**src/rtl/riscv_pkg.sv**
```systemverilog
// Shared opcode constants, ALU operation encodings and controller state type.
// Pure declarations: no logic, no latency.
// No flow control of its own; users decide how these values are sequenced.
package riscv_pkg;

  localparam logic [6:0] OP_RTYPE  = 7'b0110011;
  localparam logic [6:0] OP_LOAD   = 7'b0000011;
  localparam logic [6:0] OP_STORE  = 7'b0100011;
  localparam logic [6:0] OP_BRANCH = 7'b1100011;

  localparam logic [1:0] ALU_ADD   = 2'b00;
  localparam logic [1:0] ALU_SUB   = 2'b01;
  localparam logic [1:0] ALU_FUNCT = 2'b10;

  typedef enum logic [2:0] {
    ST_FETCH  = 3'd0,
    ST_DECODE = 3'd1,
    ST_EXEC   = 3'd2,
    ST_MEM    = 3'd3,
    ST_WB     = 3'd4,
    ST_HALT   = 3'd5
  } state_t;

endpackage

```
**src/rtl/multicycle_ctrl.sv**
```systemverilog
// Multicycle RV-subset controller: FETCH/DECODE/EXEC/MEM/WB sequencing, outputs decoded from state.
// Latency (mem_ready high): beq 3, R 4, store 4, load 5 cycles; outputs are combinational.
// Backpressure: FETCH and MEM hold while mem_ready is low. MC_ILLEGAL_TRAP_EN: trap to HALT on bad opcode.
module multicycle_ctrl
  import riscv_pkg::*;
(
  input  logic       clk,
  input  logic       rst_n,
  input  logic [6:0] opcode,
  input  logic       zero,
  input  logic       mem_ready,
  output logic       mem_read,
  output logic       mem_write,
  output logic       ir_write,
  output logic       pc_write,
  output logic       reg_write,
  output logic       mem_to_reg,
  output logic       alu_src,
  output logic [1:0] alu_op,
  output logic       pc_src,
  output logic       retire,
  output logic       illegal
);

  state_t state;

  logic is_r;
  logic is_ld;
  logic is_st;
  logic is_br;
  logic is_sup;

  assign is_r   = (opcode == OP_RTYPE);
  assign is_ld  = (opcode == OP_LOAD);
  assign is_st  = (opcode == OP_STORE);
  assign is_br  = (opcode == OP_BRANCH);
  assign is_sup = is_r | is_ld | is_st | is_br;

`ifdef MC_ILLEGAL_TRAP_EN
  logic illegal_q;
  assign illegal = illegal_q;
`else
  assign illegal = 1'b0;
`endif

  // State sequencing (and sticky illegal flag when trapping is enabled)
  always_ff @(posedge clk or negedge rst_n) begin
    if (!rst_n) begin
      state <= ST_FETCH;
`ifdef MC_ILLEGAL_TRAP_EN
      illegal_q <= 1'b0;
`endif
    end else begin
      case (state)
        ST_FETCH: if (mem_ready) state <= ST_DECODE;
        ST_DECODE: begin
          if (is_sup) begin
            state <= ST_EXEC;
          end else begin
`ifdef MC_ILLEGAL_TRAP_EN
            illegal_q <= 1'b1;
            state     <= ST_HALT;
`else
            state     <= ST_FETCH;
`endif
          end
        end
        ST_EXEC: begin
          if (is_r)               state <= ST_WB;
          else if (is_ld || is_st) state <= ST_MEM;
          else                    state <= ST_FETCH;
        end
        ST_MEM: if (mem_ready) state <= is_st ? ST_FETCH : ST_WB;
        ST_WB:   state <= ST_FETCH;
        ST_HALT: state <= ST_HALT;
        default: state <= ST_FETCH;
      endcase
    end
  end

  // Control outputs decoded from state and opcode; all forced low while in reset
  always_comb begin
    mem_read   = 1'b0;
    mem_write  = 1'b0;
    ir_write   = 1'b0;
    pc_write   = 1'b0;
    reg_write  = 1'b0;
    mem_to_reg = 1'b0;
    alu_src    = 1'b0;
    alu_op     = ALU_ADD;
    pc_src     = 1'b0;
    retire     = 1'b0;
    case (state)
      ST_FETCH: begin
        mem_read = 1'b1;
        ir_write = mem_ready;
        pc_write = mem_ready;
      end
      ST_DECODE: begin
`ifndef MC_ILLEGAL_TRAP_EN
        retire = ~is_sup;
`endif
      end
      ST_EXEC: begin
        if (is_r) begin
          alu_op = ALU_FUNCT;
        end else if (is_ld || is_st) begin
          alu_src = 1'b1;
        end else if (is_br) begin
          alu_op   = ALU_SUB;
          pc_write = zero;
          pc_src   = 1'b1;
          retire   = 1'b1;
        end
      end
      ST_MEM: begin
        mem_read  = is_ld;
        mem_write = is_st;
        retire    = is_st & mem_ready;
      end
      ST_WB: begin
        reg_write  = 1'b1;
        mem_to_reg = is_ld;
        retire     = 1'b1;
      end
      default: ;
    endcase
    if (!rst_n) begin
      mem_read   = 1'b0;
      mem_write  = 1'b0;
      ir_write   = 1'b0;
      pc_write   = 1'b0;
      reg_write  = 1'b0;
      mem_to_reg = 1'b0;
      alu_src    = 1'b0;
      alu_op     = ALU_ADD;
      pc_src     = 1'b0;
      retire     = 1'b0;
    end
  end

endmodule
```
**config.mk**
```make
export PLATFORM = asap7
export DESIGN_NAME = multicycle_ctrl
export DESIGN_NICKNAME = d
export VERILOG_FILES = /design/src/rtl/riscv_pkg.sv /design/src/rtl/multicycle_ctrl.sv
export SDC_FILE = /design/constraint.sdc
export NUM_CORES = 1
export LEC_CHECK = 0
export BUFFER_PORTS_ARGS = -buffer_cell BUFx2_ASAP7_75t_R
export CAP_MARGIN = 20
export CORE_AREA = 1 1 5.1 5.3
export CORNER = BC
export CTS_CLUSTER_DIAMETER = 30
export DETAILED_ROUTE_END_ITERATION = 10
export DIE_AREA = 0 0 6.1 6.3
export GPL_TIMING_DRIVEN = 0
export PLACE_DENSITY_LB_ADDON = 0.05
export SYNTH_ARGS = -nofsm -noshare
export SYNTH_HDL_FRONTEND = slang
export SYNTH_SLANG_ARGS = --single-unit
```
**constraint.sdc**
```tcl
# times in ps, capacitances in fF
create_clock -name clk -period 430 [get_ports clk]
set_input_delay 43 -clock clk [delete_from_list [all_inputs] [get_ports clk]]
set_output_delay 43 -clock clk [all_outputs]
set_load 10 [all_outputs]
```
== Word level (Yosys, flattened, before mapping) ==
Index checks and enable logic that the tools add are counted.
W data, S select, Z words.

* Shift-type cells: 0
* Div/mod/pow operators: 0
* Multipliers: 0
* Reductions and logical operators: 3
* Equality and inequality tests: 11
* Order comparisons: 0
* Add/sub/neg operators: 0
* Bitwise gates (word level): 5
* Muxes and demuxes: 38

{| class="wikitable"
|+ Operators with widths
! operator !! number
|-
| $mux W1 || 25
|-
| $pmux W3 S5 || 1
|-
| $eq A7 B6 Y1 const B || 2
|-
| $mux W3 || 4
|-
| $mux W2 || 5
|-
| $eq A7 B2 Y1 const B || 1
|-
| $eq A7 B7 Y1 const B || 1
|-
| $eq A3 B2 Y1 const B || 2
|-
| $eq A3 B3 Y1 const B || 2
|-
| $ne A2 B2 Y1 const B || 2
|-
| $pmux W1 S2 || 2
|-
| $pmux W1 S4 || 1
|-
| $eq A3 B1 Y1 const B || 1
|-
| $logic_not A3 Y1 || 1
|-
| $or A1 B1 Y1 || 3
|-
| $reduce_and A2 Y1 || 1
|-
| $and A1 B1 Y1 || 1
|-
| $logic_or A1 B1 Y1 || 1
|-
| $not A1 Y1 || 1
|}

* Latch bits: 0
* Input port bits: 11
* Memory bits (read-only): 0
* Flip-flop bits (word level): 3
* RAM bits: 0
* Output and inout bits: 12
* Word-level logic and storage cells: 58
* Memories: 0

== Longest topological paths before layout ==
Gate-level depths: netlist of the first run.

* Depth in word-level cells: 7
* Mapped depth: 5
* Depth with buffers taken out: 4

== Least setup slack after synthesis of the first run ==
Ideal clock, no wire load.

* Kind: reg-to-output
* From: reg state[2]
* To: out mem_to_reg
* Path buffers: 0
* Path slack: 217.7 ps
* Cell stages (with the launch flop): 5
* Data arrival time: 169.3 ps
* Data required time: 387.0 ps
* Path through: DFFASRHQNx1 -> INVx1 -> AND3x1 -> AND2x2 -> AND3x1

* Cells in the longest elaborated chain, start to end: 3

{| class="wikitable"
|+ RTL lines
! element !! RTL line !! source
|-
| from (decl) || multicycle_ctrl.sv:25 || <nowiki>state_t state;</nowiki>
|-
| from (signal assigned) || multicycle_ctrl.sv:73 || <nowiki>ST_MEM: if (mem_ready) state <= is_st ? ST_FETCH : ST_WB;</nowiki>
|-
| $eq A3 B3 Y1 || multicycle_ctrl.sv:93 || <nowiki>case (state)</nowiki>
|-
| $mux W1 || multicycle_ctrl.sv:93 ||
|-
| $mux W1 || multicycle_ctrl.sv:128 || <nowiki>if (!rst_n) begin</nowiki>
|-
| to (decl) || multicycle_ctrl.sv:17 || <nowiki>output logic mem_to_reg,</nowiki>
|}

No other way between the ends.

== Worst setup path in the final report of the first run ==
* From: reg state[1]
* To: out pc_write

* Cells in the longest elaborated chain, start to end: 3
* Elaborated cells on any way between the ends: 4
* Those cells by class: eq/ne (1); mux (2); reduce/logical (1)

{| class="wikitable"
|+ RTL lines
! element !! RTL line !! source
|-
| $eq A3 B2 Y1 / $logic_not A3 Y1 (equally long branches) || multicycle_ctrl.sv:93 ||
|-
| $pmux W1 S2 * || multicycle_ctrl.sv:93 ||
|-
| $mux W1 * || multicycle_ctrl.sv:128 ||
|-
| to (decl) || multicycle_ctrl.sv:15 || <nowiki>output logic pc_write,</nowiki>
|}

Mark *: on every way between the ends. The rest lies on a longest branch, timed or not.

==> flow_metrics.py, run 1 <==
metrics = {
    "finish": {
        "largest_register_ffs": 3,
        "final_util_pct": 53.4,
        "largestRegisters": "state x3",
        "n_fill_cell": 123,
        "finish.net_count": 96,
        "top_register_by_number_of_flip_flops": "state",
        "num_antenna_cells": 0,
        "drive_gt1_share_pct": 56.0,
        "layout-area-overhead-vs-synth_pct": 44.8,
    },
    "worst_setup_path": {
        "critical_path_start_end_classification": "reg -> out",
        "critPathArrivalTime_ps": 196,
        "path_max_fanout": 7,
        "rr_worst_depth": 4,
        "endpoint_kind": "output port",
        "r2r-start": "state[0]$_DFFE_PN0P_",
        "timing.critical_path.from_type": "flip-flop",
        "r2r-end": "state[1]$_DFFE_PN0P_",
        "worstSetupStartpoint": "state[1]$_DFFE_PN0P_",
        "critPathRequiredTime_ps": 387,
        "critical-path-top-delay-family": "flip-flops",
        "cpPeakStageDelay_ps": 55,
        "worstPathCellList": "INVx2 > AND3x1 > AND3x2 > AO21x2 > BUFx2",
        "regToRegSetupSlack_ps": 278,
        "timing.critical_path.buf_inv": 2,
        "cp_slowest_cell": "DFFASRHQNx1",
    },
    "status": {
        "outcome": "finished, final reports clean",
    },
    "global_routing": {
        "globalRoutem3Util_pct": 7.81,
        "globalRoute.busiestLayer": "M2",
        "grt_use_m2_pct": 9.52,
        "globalRouteTotalUtil_pct": 4.56,
        "grt_start_max_net_pins": 10,
        "grt_first_pass_wirelength_um": 230,
        "overflow": 0,
        "globalRoutem4Util_pct": 1.83,
        "grt_pass1_vias": 600,
    },
    "drt": {
        "wl_per_cell_um": 1.21,
        "drt_iter0_drc": 5,
        "drt-m2-wl_um": 48,
        "vias": 628,
        "drt_drc_violations_left": 0,
        "finalWirelength_um": 138,
        "postRouteAntennaNets": 0,
        "vias_per_cell": 5.51,
        "m4WireLength_um": 19,
        "detail_route.first_pass.iterations": 2,
        "m3RoutedLength_um": 59,
    },
    "timing": {
        "tightestPinTransition_ps": 47.9,
        "slew_headroom_pct": 85.0,
        "timing.clock.skew_ps": 0.717,
        "slew_violations": 0,
        "final_min_period_over_clock_period_pct": 55.6,
        "timing_hold_violations_final": 0,
        "fmaxAchievable_mhz": 4190,
        "final_setup_violation_count": 0,
        "timing.final.crit_period_ps": 239,
        "fin_tns_setup_ps": 0,
        "worst_hold_slack_ps": 11.8,
        "rsz0062_at_grt": "false",
    },
    "yosys": {
        "synth.cell_area_um2": 6.05,
        "netlist_instances": 58,
        "ys_seq_area_share_pct": 18.8,
        "post_synth_num_cell_types": 24,
        "synthesis.yosys.warnings": 1,
        "yosys_register_bits": 3,
        "syn_avg_cell_area_um2": 0.104,
    },
    "placed_design": {
        "placer_congestion": 0.473,
        "numPortBuffers": 20,
        "detailed_place_hpwl_um": 115,
    },
    "floorplan": {
        "rows": 15,
        "die_h_um": 6.30,
        "core_region_area_um2": 16.4,
        "die_area_um2": 38.4,
        "floorplan.initialDensity_pct": 36.9,
        "floorplan.io_pins": 23,
        "chipWidth_um": 6.10,
    },
    "clock_tree": {
        "clock_sinks": 3,
        "post-cts-setup-buffer-count": 0,
        "post_cts_hold_buffer_count": 0,
        "numCtsBuffers": 3,
        "cts.clk_slew.worst_paths_ps": 7,
        "htreeDepth": 1,
        "worst_skew_pair.late_latency_ps": 25,
        "ctsResizeCount": 0,
        "clk_root_buf": "BUFx2",
        "cts-root-to-sink-buffers": 2,
        "tritoncts": "built",
    },
    "hold_path": {
        "min_path_type": "in -> async",
    },
    "run": {
        "drv_cap": 0,
    },
    "power": {
        "cellPowerDensity_nw_per_um2": 4650,
        "total_power_w": 0.0000408,
        "worst_ir_drop_vdd_mv": 1.15,
        "p_leak_nw": 5.15,
    },
}
==> kinds of logic after synthesis <==
kind of cell    synth area share [%]
flops                           18.8
other cells                     1.45
simple gates                    44.3
fa+ha+maj                       2.17
buf+inv                         11.6
compound gates                  21.7
==> area by class of cell <==
type	instances	area [um2]	share of cell area, %
sequential	3	1.14	13.0
inverter	8	0.365	4.16
timing repair buffer	20	1.46	16.6
buffer	4	0.335	3.83
clock buffer	4	0.292	3.33
multi-input combinational	41	4.13	47.1
tie	4	0.175	2.00
tap	30	0.875	9.98
==> how the worst max path moves through the flow <==
stage | slack [ps] | endpoint | cells past startpoint
5_1_grt | 185 | pc_write | 5
3_5_place_dp | 212 | retire | 6
2_1_floorplan | 218 | mem_to_reg | 4
4_1_cts | 191 | pc_write | 5
3_3_place_gp | 212 | retire | 6
6_report | 191 | pc_write | 5
==> power by group <==
group | switching (W) | total [W] | internal, W
clock | 0.00000512 | 0.0000172 | 0.0000121
combinational | 0.00000932 | 0.0000159 | 0.00000658
sequential | 0.000000709 | 0.00000763 | 0.00000692
==> metal layers <==
layer	up-vias	part of all wire, %
M3	42	43
M4	13	14
M1	252	-
M5	0	8.0
M2	321	35
M7	-	0
M6	0	0
==> cell usage after synthesis, drive strengths merged <==
cell / count / area, um2
AND2: 10 / 0.933
AND3: 10 / 0.889
AND4: 4 / 0.437
AND5: 2 / 0.233
AO21: 5 / 0.452
AO221: 2 / 0.306
AO32: 1 / 0.117
AOI21: 2 / 0.233
BUF: 4 / 0.335
DFFASRHQN: 3 / 1.14
INV: 8 / 0.365
MAJ: 1 / 0.131
NOR2: 1 / 0.0875
OA21: 2 / 0.204
OR4: 1 / 0.102
TIEHI: 1 / 0.0437
TIELO: 1 / 0.0437
==> metrics by stage <==
stage / instances / setup WS [ps] / area, um2
2_1_floorplan: 60 / 218 / 6.14
3_3_place_gp: 110 / 212 / 8.47
3_5_place_dp: 110 / 212 / 8.47
4_1_cts: 114 / 191 / 8.76
5_1_grt: 114 / 185 / 8.76
6_report: 114 / 191 / 8.76
==> cells in the final DEF, fill, tap and decap left out <==
cell type    Yosys  routed
OR4x1            1       1
BUFx4f           1       1
INVx1            7       7
AND4x1           2       2
AOI21x1          2       2
AO21x2           1       1
AND5x1           2       2
NOR2x1           1       1
AO21x1           4       4
TIEHIx1          1       3
AND3x1           9       9
AO32x1           1       1
AND2x2           9       9
OA21x2           2       2
BUFx2            3      27
AO221x2          1       1
DFFASRHQNx1      3       3
INVx2            1       1
AO221x1          1       1
MAJx2            1       1
AND2x4           1       1
AND3x2           1       1
AND4x2           2       2
TIELOx1          1       1
Power figures use the tool's default switching activity.
==> run 2, diff against run 1 <==
- clock period: 430 -> 210 ps (I/O delays scaled with it)
==> run 2 against run 1 <==
Power grew 110%. Highest routed layer unchanged. Worst setup slack lost 190 ps. Largest cell class unchanged. Clock power grew 110%.
==> flow_metrics.py, run 2 (same netlist as run 1, synthesis figures left out) <==
metrics = {
    "status": {
        "outcome": "finished, final reports clean",
    },
    "timing": {
        "final_min_period_over_clock_period_pct": 97.7,
        "final_setup_violation_count": 0,
        "fmaxAchievable_mhz": 4870,
        "timing_hold_violations_final": 0,
        "slew_headroom_pct": 86.1,
        "worst_hold_slack_ps": 1.23,
        "slew_violations": 0,
        "tightestPinTransition_ps": 44.6,
        "setup_slack_ps": 4.77,
        "timing.final.crit_period_ps": 205,
        "timing.clock.skew_ps": 0.717,
    },
    "power": {
        "worst_ir_drop_vdd_mv": 2.39,
        "p_leak_nw": 5.84,
        "cellPowerDensity_nw_per_um2": 9170,
    },
    "worst_setup_path": {
        "worstSetupStartpoint": "state[2]$_DFFE_PN0P_",
        "path_max_fanout": 7,
        "timing.critical_path.from_type": "flip-flop",
        "critPathRequiredTime_ps": 189,
        "critPathArrivalTime_ps": 184,
        "critical_path_start_end_classification": "reg -> out",
        "r2r-start": "state[1]$_DFFE_PN0P_",
        "endpoint_kind": "output port",
    },
    "drt": {
        "vias_per_cell": 5.31,
        "finalWirelength_um": 144,
        "detail_route.first_pass.iterations": 2,
        "drt_drc_violations_left": 0,
        "drt_iter0_drc": 4,
        "postRouteAntennaNets": 0,
        "vias": 632,
        "m3RoutedLength_um": 64,
        "top_layer_used": "M5",
        "m4WireLength_um": 18,
        "wl_per_cell_um": 1.21,
        "drt-m2-wl_um": 50,
    },
    "clock_tree": {
        "tritoncts": "built",
        "cts-root-to-sink-buffers": 2,
        "clk_root_buf": "BUFx2",
        "numCtsBuffers": 3,
        "worst_skew_pair.late_latency_ps": 25,
        "clock_sinks": 3,
        "htreeDepth": 1,
        "cts.clk_slew.worst_paths_ps": 7,
    },
    "finish": {
        "top_register_by_number_of_flip_flops": "state",
        "n_fill_cell": 123,
        "most_frequent_standard_cell_in_the_layout_excluding_fill_and_tap_cells": "BUFx2",
        "drive_gt1_share_pct": 59.6,
        "layout-area-overhead-vs-synth_pct": 53.7,
        "layout_common_cells": "25 x BUFx2, 9 x AND2x2, 8 x AND3x1",
        "largestRegisters": "state x3",
        "num_antenna_cells": 0,
        "largest_register_ffs": 3,
        "finish.net_count": 101,
        "stdcell_area_um2": 9.30,
    },
    "floorplan": {
        "floorplan.io_pins": 23,
        "die_h_um": 6.30,
        "rows": 15,
        "core_region_area_um2": 16.4,
        "chipWidth_um": 6.10,
        "floorplan.initialDensity_pct": 36.9,
        "die_area_um2": 38.4,
    },
    "placed_design": {
        "pre_cts_ws_ps": 19.6,
        "placer_congestion": 0.473,
        "numPortBuffers": 20,
        "placed_area_um2": 8.47,
        "detailed_place_hpwl_um": 115,
    },
    "run": {
        "drv_cap": 0,
    },
    "global_routing": {
        "grt_first_pass_wirelength_um": 238,
        "grt_pass1_vias": 620,
        "grt_start_max_net_pins": 10,
        "globalRouteTotalUtil_pct": 4.71,
        "overflow": 0,
    },
    "hold_path": {
        "min_path_type": "in -> async",
    },
}
[run 2: cell count changes in the layout (fill, tap and decap cells not counted), sizes merged]
cell,before,now
BUF,28,33
[run 2: path summary, 6_finish.rpt]
kind                       slack [ps]                   end  cells after the start
max in group asynchronous         198  state[0]$_DFFE_PN0P_                      2
hold reg to reg                    72  state[1]$_DFFE_PN0P_                      2
hold / removal                      1  state[2]$_DFFE_PN0P_                      2
setup / recovery                    5            mem_to_reg                      5
min in group clk                   21  state[2]$_DFFE_PN0P_                      3
setup reg to reg                   51  state[0]$_DFFE_PN0P_                      6
[run 2: cell type report]
class	count	area, um2	share of cell area (%)
Inverter	8	0.365	3.92
Tie cell	4	0.175	1.88
Timing Repair Buffer	25	1.98	21.3
Clock buffer	4	0.292	3.13
Buffer	4	0.335	3.61
Tap cell	30	0.875	9.40
Multi-Input combinational cell	41	4.14	44.5
Sequential cell	3	1.14	12.2
[run 2: worst max-delay path, cell delays in order, from the launching register on]
cell	delay (ps)
DFFASRHQNx1	56
INVx1	19
AND3x1	23
AND2x2	17
AND3x1	17
BUFx2	26
[run 2: repair_timing]
item / CTS / global route
endpoints found under the hold margin: 3 / 0
gates resized for setup: 3 / 3
setup buffers: 2 / 2
hold buffers: 1 / 0
endpoints found under the setup margin: 3 / 4
[run 2: layer usage]
layer,vias up,track usage (%)
M1,262,-
M2,307,9.62
M3,48,8.46
M4,15,1.72
M5,0,3.48
M6,0,0
M7,-,0
[run 2: metrics by stage]
stage	util, %	power, W	setup TNS (ps)	cells
after floorplan	-	0.0000402	0	60
after global placement	51.6	0.0000484	0	110
final	56.7	0.0000853	0	119
after global routing	56.7	0.0000880	-0.280	119
after detailed placement	51.6	0.0000484	0	110
after CTS	55.2	0.0000850	0	117
[run 2: power by group]
group	leakage [nW]	internal, W	total [W]	switching [W]
Combinational	5.35	0.0000149	0.0000344	0.0000194
Sequential	0.313	0.0000142	0.0000156	0.00000141
Clock	0.174	0.0000248	0.0000353	0.0000105
Total	5.84	0.0000539	0.0000853	0.0000313
==> run 3, diff against run 2 <==
- BUFFER_PORTS_ARGS: -buffer_cell BUFx2_ASAP7_75t_R -> -buffer_cell BUFx4_ASAP7_75t_R
==> run 3 against run 2 <==
Via count increased by 0.47%. Clock power about the same. Worst hold slack improved by 2.7 ps. Maximum frequency increased by 0.71%. Die area unchanged. Power increased by 2.9%.
==> flow_metrics.py, run 3 (same netlist as run 1, synthesis figures left out) <==
metrics = {
    "power": {
        "worst_ir_drop_vdd_mv": 3.02,
        "p_leak_nw": 6.34,
        "total_power_w": 0.0000877,
        "cellPowerDensity_nw_per_um2": 9060,
    },
    "clock_tree": {
        "tritoncts": "built",
        "cts-root-to-sink-buffers": 2,
        "cts.clk_slew.worst_paths_ps": 7,
        "htreeDepth": 1,
        "ctsResizeCount": 0,
        "numCtsBuffers": 3,
        "worst_skew_pair.late_latency_ps": 25,
        "clock_sinks": 3,
        "clk_root_buf": "BUFx2",
    },
    "global_routing": {
        "grt_start_max_net_pins": 10,
        "grt_first_pass_wirelength_um": 245,
        "grt_use_m2_pct": 11.4,
        "overflow": 0,
        "globalRoutem3Util_pct": 8.06,
        "globalRoute.busiestLayer": "M2",
        "globalRoutem4Util_pct": 1.26,
        "globalRouteTotalUtil_pct": 4.75,
        "grt_pass1_vias": 608,
    },
    "drt": {
        "finalWirelength_um": 143,
        "drt_iter0_drc": 5,
        "drt_drc_violations_left": 0,
        "drt-m2-wl_um": 53,
        "detail_route.first_pass.iterations": 2,
        "postRouteAntennaNets": 0,
        "wl_per_cell_um": 1.21,
        "vias": 635,
        "vias_per_cell": 5.38,
        "m3RoutedLength_um": 63,
        "m4WireLength_um": 16,
    },
    "finish": {
        "layout-area-overhead-vs-synth_pct": 60.0,
        "most_frequent_standard_cell_in_the_layout_excluding_fill_and_tap_cells": "BUFx4",
        "drive_gt1_share_pct": 58.0,
        "layout.cells.non_filler": 118,
        "num_antenna_cells": 0,
        "largest_register_ffs": 3,
        "largestRegisters": "state x3",
        "layout_common_cells": "20 x BUFx4, 9 x AND3x1, 9 x AND2x2",
        "final_util_pct": 59.0,
        "finish.net_count": 100,
        "top_register_by_number_of_flip_flops": "state",
    },
    "timing": {
        "slew_headroom_pct": 86.5,
        "fin_tns_setup_ps": 0,
        "worst_hold_slack_ps": 3.93,
        "timing_hold_violations_final": 0,
        "slew_violations": 0,
        "final_setup_violation_count": 0,
        "rsz0062_at_grt": "false",
        "timing.clock.skew_ps": 0.894,
        "fmaxAchievable_mhz": 4910,
        "final_min_period_over_clock_period_pct": 97.0,
        "timing.final.crit_period_ps": 204,
        "tightestPinTransition_ps": 43.2,
    },
    "floorplan": {
        "core_region_area_um2": 16.4,
        "floorplan.initialDensity_pct": 36.9,
        "rows": 15,
        "die_area_um2": 38.4,
        "floorplan.io_pins": 23,
        "chipWidth_um": 6.10,
        "die_h_um": 6.30,
    },
    "worst_setup_path": {
        "timing.critical_path.from_type": "flip-flop",
        "critPathArrivalTime_ps": 183,
        "regToRegSetupSlack_ps": 58,
        "endpoint_kind": "output port",
        "rr_worst_depth": 4,
        "path_max_fanout": 7,
        "critPathRequiredTime_ps": 189,
        "critical_path_start_end_classification": "reg -> out",
    },
    "run": {
        "drv_cap": 0,
    },
    "placed_design": {
        "placer_congestion": 0.477,
        "place.detailed.instances": 110,
        "detailed_place_hpwl_um": 115,
        "numPortBuffers": 20,
    },
    "hold_path": {
        "min_path_type": "in -> async",
    },
    "status": {
        "outcome": "finished, final reports clean",
    },
}
## run 3: changes by cell type in the layout (fill, tap and decap cells not counted)
cell    previous run  this run
BUFx3              6         3
BUFx2             25         8
BUFx4              0        20
BUFx6f             1         0
AND3x2             2         1
AND3x1             8         9
## run 3: per-layer routing
| metal | share of wire, % | up-vias |
|---|---|---|
| M7 | 0 | - |
| M6 | 0 | 0 |
| M5 | 6.3 | 0 |
| M4 | 11 | 11 |
| M3 | 44 | 42 |
| M2 | 37 | 322 |
| M1 | - | 260 |
## run 3: where the power goes
part	leakage (nW)	total, W	switching, W	internal, W
combinational	5.85	0.0000367	0.0000193	0.0000174
sequential	0.313	0.0000155	0.00000132	0.0000142
clock	0.174	0.0000355	0.0000107	0.0000248
## run 3: final timing paths
check                                        to                 start
max                                    pc_write  state[1]$_DFFE_PN0P_
max reg2reg                state[1]$_DFFE_PN0P_  state[0]$_DFFE_PN0P_
min in group clk           state[2]$_DFFE_PN0P_             opcode[5]
min                        state[0]$_DFFE_PN0P_                 rst_n
max in group asynchronous  state[1]$_DFFE_PN0P_                 rst_n
min reg2reg                state[1]$_DFFE_PN0P_  state[2]$_DFFE_PN0P_
## run 3: what timing repair did
item                       4_1_cts  5_1_grt
hold endpoints to repair         3        0
setup endpoints to repair        3        2
hold buffers                     1        0
setup buffers                    1        2
## run 3: cell type report
| type | instances | area (um2) |
|---|---|---|
| Inverter | 8 | 0.365 |
| Tie cell | 4 | 0.175 |
| Fill cell | 108 | 6.72 |
| Sequential cell | 3 | 1.14 |
| Buffer | 4 | 0.335 |
| Clock buffer | 4 | 0.292 |
| Timing Repair Buffer | 24 | 2.38 |
| Tap cell | 30 | 0.875 |
| Multi-Input combinational cell | 41 | 4.13 |
## run 3: stage by stage
| stage | cell area, um2 | setup slack [ps] |
|---|---|---|
| floorplan | 6.14 | 19.7 |
| global placement | 9.05 | 20.8 |
| detailed placement | 9.05 | 20.6 |
| CTS | 9.51 | 3.98 |
| global route | 9.68 | 1.38 |
| finish | 9.68 | 6.21 |
## run 3: worst max-delay path: stages (launching register included)
cell and delay, ps:
DFFASRHQNx1 46, INVx2 16, AND3x1 29, AND3x2 26
AO21x2 16, BUFx4 24
